### config.mk
export PLATFORM = ihp-sg13g2
export DESIGN_NAME = vga_scan_palette
export DESIGN_NICKNAME = d
export VERILOG_FILES = /design/src/rtl/vga_scan_palette.sv
export SDC_FILE = /design/constraint.sdc
export NUM_CORES = 1
export LEC_CHECK = 0
export BUFFER_PORTS_ARGS = -buffer_cell sg13g2_buf_2
export CAP_MARGIN = 30
export CORE_MARGIN = 20
export CORE_UTILIZATION = 48
export CTS_CLUSTER_DIAMETER = 30
export DETAILED_ROUTE_END_ITERATION = 16
export MAX_ROUTING_LAYER = Metal4
export PLACE_DENSITY = 0.77
export SYNTH_ARGS = -nofsm -noshare
export SYNTH_HDL_FRONTEND = slang
export SYNTH_SLANG_ARGS = --single-unit
### constraint.sdc
create_clock -name clk -period 1.1 [get_ports clk]
set_input_delay 0.22 -clock clk [delete_from_list [all_inputs] [get_ports clk]]
set_output_delay 0.22 -clock clk [all_outputs]
set_load 0.05 [all_outputs]
### src/rtl/vga_scan_palette.sv
// VGA 640x480@60 scan generator with sprite-priority merge and fixed 8-bit palette.
// hsync/vsync/RGB are registered together and describe the pixel one tick behind hPos/vPos.
module vga_scan_palette #(
    parameter int H_VISIBLE = 640,
    parameter int H_FRONT   = 16,
    parameter int H_SYNC    = 96,
    parameter int H_BACK    = 48,
    parameter int V_VISIBLE = 480,
    parameter int V_FRONT   = 10,
    parameter int V_SYNC    = 2,
    parameter int V_BACK    = 33,
    parameter int PIX_DIV   = 2
) (
    input  logic       clk,
    input  logic       reset,
    output logic [9:0] hPos,
    output logic [9:0] vPos,
    input  logic [2:0] shipColor,
    input  logic [2:0] alienColor,
    input  logic [2:0] laserColor,
    output logic       hsync,
    output logic       vsync,
    output logic [2:0] red,
    output logic [2:0] green,
    output logic [1:0] blue,
    output logic       frameTick
);

    localparam int H_TOTAL = H_VISIBLE + H_FRONT + H_SYNC + H_BACK;
    localparam int V_TOTAL = V_VISIBLE + V_FRONT + V_SYNC + V_BACK;

    localparam logic [9:0] H_LAST   = 10'(H_TOTAL - 1);
    localparam logic [9:0] V_LAST   = 10'(V_TOTAL - 1);
    localparam logic [9:0] H_VIS    = 10'(H_VISIBLE);
    localparam logic [9:0] V_VIS    = 10'(V_VISIBLE);
    localparam logic [9:0] V_VIS_M1 = 10'(V_VISIBLE - 1);
    localparam logic [9:0] HS_START = 10'(H_VISIBLE + H_FRONT);
    localparam logic [9:0] HS_END   = 10'(H_VISIBLE + H_FRONT + H_SYNC);
    localparam logic [9:0] VS_START = 10'(V_VISIBLE + V_FRONT);
    localparam logic [9:0] VS_END   = 10'(V_VISIBLE + V_FRONT + V_SYNC);

    localparam int                DIV_W    = $clog2(PIX_DIV);
    localparam logic [DIV_W-1:0] DIV_LAST = DIV_W'(PIX_DIV - 1);

    typedef enum logic [2:0] {
        BACKGROUND = 3'd0,
        SHIP_GREEN = 3'd1,
        WHITE      = 3'd2,
        CYAN       = 3'd3,
        MAGENTA    = 3'd4,
        YELLOW     = 3'd5,
        LASER_RED  = 3'd6,
        NONE       = 3'd7
    } color_e;

    logic [DIV_W-1:0] div;
    logic             pix_tick;
    color_e           winner;
    logic             visible;
    logic [7:0]       rgb_next;

    assign pix_tick = (div == DIV_LAST);
    assign visible  = (hPos < H_VIS) && (vPos < V_VIS);

    function automatic logic transparent(input logic [2:0] code);
        return (code == BACKGROUND) || (code == NONE);
    endfunction

    always_comb begin
        winner = BACKGROUND;
        if (!transparent(laserColor))
            winner = color_e'(laserColor);
        else if (!transparent(shipColor))
            winner = color_e'(shipColor);
        else if (!transparent(alienColor))
            winner = color_e'(alienColor);
    end

    always_comb begin
        rgb_next = '0;
        if (visible) begin
            case (winner)
                SHIP_GREEN: rgb_next = {3'd0, 3'd7, 2'd0};
                WHITE:      rgb_next = {3'd7, 3'd7, 2'd3};
                CYAN:       rgb_next = {3'd0, 3'd7, 2'd3};
                MAGENTA:    rgb_next = {3'd7, 3'd0, 2'd3};
                YELLOW:     rgb_next = {3'd7, 3'd7, 2'd0};
                LASER_RED:  rgb_next = {3'd7, 3'd0, 2'd0};
                default:    rgb_next = '0;
            endcase
        end
    end

    // The delayed pixel position (hD/vD) is never stored: sync and RGB are
    // decoded from the pre-tick hPos/vPos and registered on the same tick.
    always_ff @(posedge clk or negedge reset) begin
        if (!reset) begin
            div                 <= '0;
            hPos                <= '0;
            vPos                <= '0;
            hsync               <= 1'b1;
            vsync               <= 1'b1;
            {red, green, blue}  <= '0;
            frameTick           <= 1'b0;
        end else begin
            frameTick <= 1'b0;
            if (pix_tick) begin
                div   <= '0;
                hsync <= !((hPos >= HS_START) && (hPos < HS_END));
                vsync <= !((vPos >= VS_START) && (vPos < VS_END));
                {red, green, blue} <= rgb_next;
                frameTick <= (hPos == H_LAST) && (vPos == V_VIS_M1);
                if (hPos == H_LAST) begin
                    hPos <= '0;
                    vPos <= (vPos == V_LAST) ? '0 : vPos + 10'd1;
                end else begin
                    hPos <= hPos + 10'd1;
                end
            end else begin
                div <= div + 1'b1;
            end
        end
    end

endmodule

# After elaboration in Yosys (flattened, before gate mapping)
# Cells that the tools add are included.
# word_totals
rom_bits	0
regBits	32
output_inout_bits	31
latchBits	0
mem_count	0
elab_cells	52
mem_bits_rw	0
in_bits	11
# op_classes
muxes	9
n_reduce_logical	13
div_mod_pow	0
order_cmp	6
n_addsub	3
n_mul	0
shift	0
bitwise_logic	0
eq_ne	12
# ops
operator	count
one-hot mux 8 bit (6 select lines)	1
adder 10 x 1 -> 10 bit, second input constant	2
== test 10 bit, second input constant	2
< comparator 10 bit, second input constant	2
< comparator 10 x 9 -> 1 bit, second input constant	2
two-way mux 10 bit	2
== test 3 bit, second input constant	6
== test 10 x 9 -> 1 bit, second input constant	1
greater-or-equal comparator 10 bit, second input constant	1
greater-or-equal comparator 10 x 9 -> 1 bit, second input constant	1
logical NOT 3 bit	3
two-way mux 3 bit	3
two-way mux 8 bit	1
== test 3 x 2 -> 1 bit, second input constant	2
logical AND 1 bit	4
== test 3 x 1 -> 1 bit, second input constant	1
logical OR 1 bit	3
logical NOT 1 bit	2
two-way mux 1 bit	2
AND reduction 2 bit	1
adder 1 bit, second input constant	1

# Depth between registers and ports, before layout
# Gate-level depths: netlist of run 1.
# logic_depth
ltp_word	8
depth_mapped	7
depth_no_buf	5

# Worst setup path after synthesis of run 1
# OpenSTA, ideal clock, no wires.
# synth_timing
path_type	register to register
from	register hPos[1]
to	register vPos[8]
stages_incl_launch_ff	6
path_slack_ns	-0.231
required_time_ns	0.969
n_path_buf	0
setup_ns	0.131
period_less_slack_ns	1.331
arrival_time_ns	1.200
path_cell_list	dfrbpq_1 > and4_2 > nand3_1 > nor3_2 > nand4_1 > xnor2_1
# synth_between
elab_chain_cells	2
# synth_lines
item	line_no	text
start: declaration	16	output logic [9:0] hPos,
start signal: assignment	117	hPos <= hPos + 10'd1;
== test 10 bit	113	if (hPos == H_LAST) begin
AND reduction 2 bit (no source line)	--	
end signal: assignment	115	vPos <= (vPos == V_LAST) ? '0 : vPos + 10'd1;
end: declaration	17	output logic [9:0] vPos,
# No other way between the ends.
# A chain may end at the register's enable or synchronous reset.

# Final worst setup path of run 1
# layout_timing
from	register hPos[2]
to	register vPos[6]
# The elaborated chain is that of the path after synthesis.

==> reports/qor.yml, run 1 <==
end_kind: "flip-flop"
slew-limit-headroom_pct: 90.5
placed_cells: 215
synthesis.nets: 173
io_buffer_count: 41
fanout_violations: 0
syn_area_per_cell_um2: 16.4
syn_inst: 162
insertion_delay_ps: 200
routedWlPerCell_um: 23.9
drv_cap: 0
via_per_inst: 5.98
core_um2: 5030
final_core_util_pct: 65.1
yosysTopAreaCell: "dfrbpq_1"
critPathLaunchType: "flip-flop"
die_h_um: 114
hold_violations: 0
rr_startpoint: "hPos[2]"
rr_worst_depth: 7
tightest_slew_ps: 238
drt_iter0_markers: 78
ys_types: 29
ctsHoldBuffers: 0
tap_cells: 0
nNetsFinal: 236
first_pass_iters: 4
io_pins: 42
ys_seq_elements: 27
min_period_ps: 1090
die_x_um: 114
timing.final.crit_share_pct: 99.0
setup_viol: 0
yosys.area.top_type_share_pct: 49.9
ys_warn_count: 1
grt_max_degree: 9
status: "completed"
hold_class: "in2async"
syn_area_um2: 2650
max_freq_mhz: 918
place_ws_ps: -53.4
clock_path_buffers: 2
power.density_nw_per_um2: 574
clkTransAtPathRegs_ps: 50
setup_tns_ps: 0
cts_sinks: 27
cts_tree: "done"
layout_commonest_cell: "buf_2"
hold_ws_ps: 248
fin_ws_ps: 10.9
slew_viol_final: 0
grt_pass1_vias: 1398
place_hpwl_um: 4320
skew_ps: 3.66
wl_um: 5400
critical_path_class: "reg2reg"
drive_above_1_share_pct: 29.6
n_antenna_cell: 0
grt_usage_pct: 8.48
ant_nets: 0
die-area_um2: 13100
cp_data_arrival_time_ps: 1170
cts-root-buf: "buf_4"
p_leak_nw: 126
grt_pass1_wl_um: 8750
synth-seq-area-share_pct: 49.9
r2r_end: "vPos[6]"
rrSetupSlack_ps: 10
ys_top_cells_by_area: "dfrbpq_1, xnor2_1, nand3_1"
overflow: 0
start_util_pct: 52.7
rsz0062_at_grt: "true"
fin_cells: 226
rows: 18
place.gp.congestion: 0.619
ir_worst_vdd_mv: 3.76
areaGrowthSynthToFinish_pct: 23.5
htree_levels: 2
required_ps: 1180
num_vias: 1352
layout_common_cells: "buf_2, buf_1, inv_1, dfrbpq_1, nand2_1"
drcViolationCount: 0
worstPathMaxFanout: 3
grt_antenna_before_repair: 0
cts_made_buffers: 5
cell usage after synthesis:
| master | number |
|---|---|
| a21oi_1 | 9 |
| nor2b_1 | 3 |
| mux2_1 | 3 |
| and4_2 | 1 |
| nor2_1 | 6 |
| nand3_1 | 12 |
| a21o_1 | 1 |
| dfrbpq_1 | 27 |
| or3_1 | 1 |
| nand2_1 | 14 |
| or2_1 | 4 |
| nand2b_1 | 3 |
| a221oi_1 | 4 |
| and3_1 | 4 |
| nor3_1 | 7 |
| nand4_1 | 6 |
| nor3_2 | 1 |
| nor4_1 | 3 |
| and2_1 | 6 |
| buf_1 | 5 |
| and4_1 | 1 |
| o21ai_1 | 7 |
| inv_1 | 15 |
| a22oi_1 | 2 |
| nor2_2 | 1 |
| xnor2_1 | 12 |
| buf_2 | 1 |
| xor2_1 | 2 |
| buf_8 | 1 |
worst max-delay path: stages (launching register included):
cell and delay (ps):
dfrbpq_2 190, and4_2 190, nand3_1 80, buf_4 100
nor3_2 130, buf_2 130, nand2_2 60, xnor2_1 90
report_power, final:
| group | internal [W] | switching (W) |
|---|---|---|
| sequential | 0.00132 | 0.00000878 |
| clock | 0.000191 | 0.000210 |
| combinational | 0.0000456 | 0.000104 |
| total | 0.00156 | 0.000323 |
metrics by stage:
stage                     total power, W  cell area (um2)
after global placement           0.00149             3110
after CTS                        0.00188             3250
final                            0.00188             3270
after global routing             0.00193             3270
after detailed placement         0.00150             3110
after floorplan                  0.00144             2690
registers in the layout, summed over array words and instances (netlist names):
| signal | flops |
|---|---|
| hPos | 10 |
| vPos | 10 |
| blue | 1 |
| div | 1 |
| frameTick | 1 |
| green | 1 |
| hsync | 1 |
| red | 1 |
| vsync | 1 |
logic make-up after synthesis:
kind of cell / Yosys count / share of synthesized area, %
AOI/OAI and AO/OA: 23 / 8.96
and+or+nand+nor: 73 / 25.7
DFF: 27 / 49.9
buffers and inverters: 22 / 5.68
muxes: 3 / 2.05
xor gates and xnor gates: 14 / 7.67
area by class of cell:
class                           count  area (um2)
Clock buffer                        7        87.1
Clock inverter                      1        5.44
Sequential cell                    27        1340
Fill cell                         260        1760
Multi-Input combinational cell    113        1180
Timing Repair Buffer               63         575
Inverter                           15        81.6
routing by layer:
metal   GRT usage, %  share of wire, %  wire length, um  up-vias
Metal2          16.0                56             3030      620
Metal5             -                 0                0        -
Metal1             -                 -                -      704
Metal3          9.00                41             2220       28
Metal4         0.263               2.8              150        0
worst max-delay path by stage:
stage	startpoint	endpoint	slack [ps]	depth (start not counted)
2_1_floorplan	hPos[2]	vPos[8]	-100	5
3_3_place_gp	hPos[2]	vPos[8]	20	5
3_5_place_dp	hPos[2]	vPos[4]	-50	5
4_1_cts	hPos[2]	vPos[6]	10	7
5_1_grt	hPos[2]	vPos[6]	-60	7
6_report	hPos[2]	vPos[6]	10	7
what timing repair did:
action / CTS / global route
hold endpoints to repair: 0 / 0
cloned: 0 / 0
setup buffers: 3 / 1
gates resized for setup: 2 / 4
pin swaps: 3 / 4
setup endpoints to repair: 8 / 11
(Power assumes the default switching activity.)
==> run 2: changes to the inputs <==
--- a/config.mk
+++ b/config.mk
@@ -7,10 +7,11 @@
 export LEC_CHECK = 0
 export BUFFER_PORTS_ARGS = -buffer_cell sg13g2_buf_2
 export CAP_MARGIN = 30
-export CORE_MARGIN = 20
+export CORE_MARGIN = 22
 export CORE_UTILIZATION = 48
 export CTS_CLUSTER_DIAMETER = 30
 export DETAILED_ROUTE_END_ITERATION = 16
+export GPL_ROUTABILITY_DRIVEN = 0
 export MAX_ROUTING_LAYER = Metal4
 export PLACE_DENSITY = 0.77
 export SYNTH_ARGS = -nofsm -noshare
==> reports/qor.yml, run 2 (synthesis gave the netlist of run 1 again) <==
p_leak_nw: 147
die-area_um2: 14000
die_h_um: 118
place_ws_ps: -34.9
hold_class: "in2async"
wl_metal3_um: 2290
cts_sinks: 27
max_freq_mhz: 902
drt-metal2-wl_um: 3160
setup_tns_ps: -9.65
first_pass_iters: 4
n_antenna_cell: 0
busiest_layer: "Metal2"
grt_usage_pct: 7.93
grt_max_degree: 9
via_per_inst: 6.01
status: "finished with violations"
drv_cap: 0
drive_above_1_share_pct: 27.6
rows: 19
clkTransAtPathRegs_ps: 50
drcViolationCount: 0
areaGrowthSynthToFinish_pct: 22.7
htree_levels: 2
fanout_violations: 0
slew_viol_final: 0
cts-root-buf: "buf_4"
routedWlPerCell_um: 24.7
worstPathMaxFanout: 4
overflow: 0
cp_slowest_stage_delay_ps: 200
slew-limit-headroom_pct: 90.8
grt_use_metal2_pct: 15.8
layout_common_cells: "buf_2, buf_1, inv_1, dfrbpq_1, nand2_1"
crit_cells: 6
cp_data_arrival_time_ps: 1190
clock_path_buffers: 2
power.density_nw_per_um2: 576
die_x_um: 118
rr_worst_depth: 6
required_ps: 1180
dr_wl_metal4_um: 173
tap_cells: 0
stdcell_area_um2: 3250
nFillCells: 280
grtUsagemetal4_pct: 0
layout_commonest_cell: "buf_2"
cp_slowest_cell: "and4_2"
cts_tree: "done"
rrSetupSlack_ps: -9
num_vias: 1371
fin_ws_ps: -8.63
ant_nets: 0
io_buffer_count: 41
min_period_ps: 1110
hold_ws_ps: 241
rsz0062_at_grt: "true"
hold_violations: 0
wl_um: 5620
reg_top3: "hPos (10), vPos (10)"
critical_path_class: "reg2reg"
skew_ps: 1.53
grt_pass1_vias: 1359
grt_pass1_wl_um: 8790
place_hpwl_um: 4460
tightest_slew_ps: 230
cts_made_buffers: 5
grt_antenna_before_repair: 0
critPathLaunchType: "flip-flop"
setup_viol: 2
core_um2: 5310
start_util_pct: 49.9
insertion_delay_ps: 200
io_pins: 42
drt_iter0_markers: 60
place_area_um2: 3140
cp_cell_sequence: "and4_2, nand3_1, buf_4, nor3_2, nand4_1, xnor2_1"
timing.final.crit_share_pct: 101
nNetsFinal: 239
crit_family: "simple AND/OR/NAND/NOR gates"
end_kind: "flip-flop"
ir_worst_vdd_mv: 4.72
grtUsagemetal3_pct: 7.97
violations: "negative setup slack"
cp_num_buf_inv: 1
[run 2: cell types whose count changed in the layout (fill, tap and decap cells not counted), sizes merged]
cell,delta
buf,+2
[run 2: layout make-up]
type | instances | area, um2 | area share (%)
multi-input cells | 113 | 1180 | 36.2
clock buffers | 6 | 79.8 | 2.46
flip-flops and latches | 27 | 1340 | 41.3
inverters | 15 | 81.6 | 2.51
repair buffers | 66 | 564 | 17.4
clock inverters | 1 | 5.44 | 0.167
[run 2: metrics by stage]
stage | cells | util, % | power [W]
after floorplan | 162 | - | 0.00144
after global placement | 218 | 59.1 | 0.00149
after detailed placement | 218 | 59.1 | 0.00150
after CTS | 225 | 60.8 | 0.00189
after global routing | 228 | 61.2 | 0.00193
final | 228 | 61.2 | 0.00187
[run 2: timing repair]
item                                   CTS  global route
hold buffers                             0             0
gates resized for setup                  0             1
setup buffers                            1             3
gates cloned                             0             0
endpoints found under the hold margin    0             0
setup endpoints to repair                6             8
pin swaps                                5             7
[run 2: report_power, final]
group	total [W]	switching, W	internal [W]
sequential	0.00133	0.00000846	0.00132
combinational	0.000152	0.000105	0.0000466
clock	0.000391	0.000210	0.000181
[run 2: worst paths after layout]
check	startpoint	end
max reg2reg	hPos[0]	vPos[8]
min in group clk	laserColor[0]	blue[0]
min reg2reg	vsync	vsync
min	reset	frameTick
max	hPos[0]	vPos[8]
max in group asynchronous	reset	hsync
[run 2: worst register-to-register path: stages, from the launching register on]
cell	delay (ps)
dfrbpq_2	190
and4_2	200
nand3_1	80
buf_4	100
nor3_2	150
nand4_1	140
xnor2_1	120
[run 2: routing by layer]
metal   share of wire (%)  vias up
Metal4                3.1        0
Metal2                 56      615
Metal5                  0        -
Metal3                 41       46
Metal1                  -      710
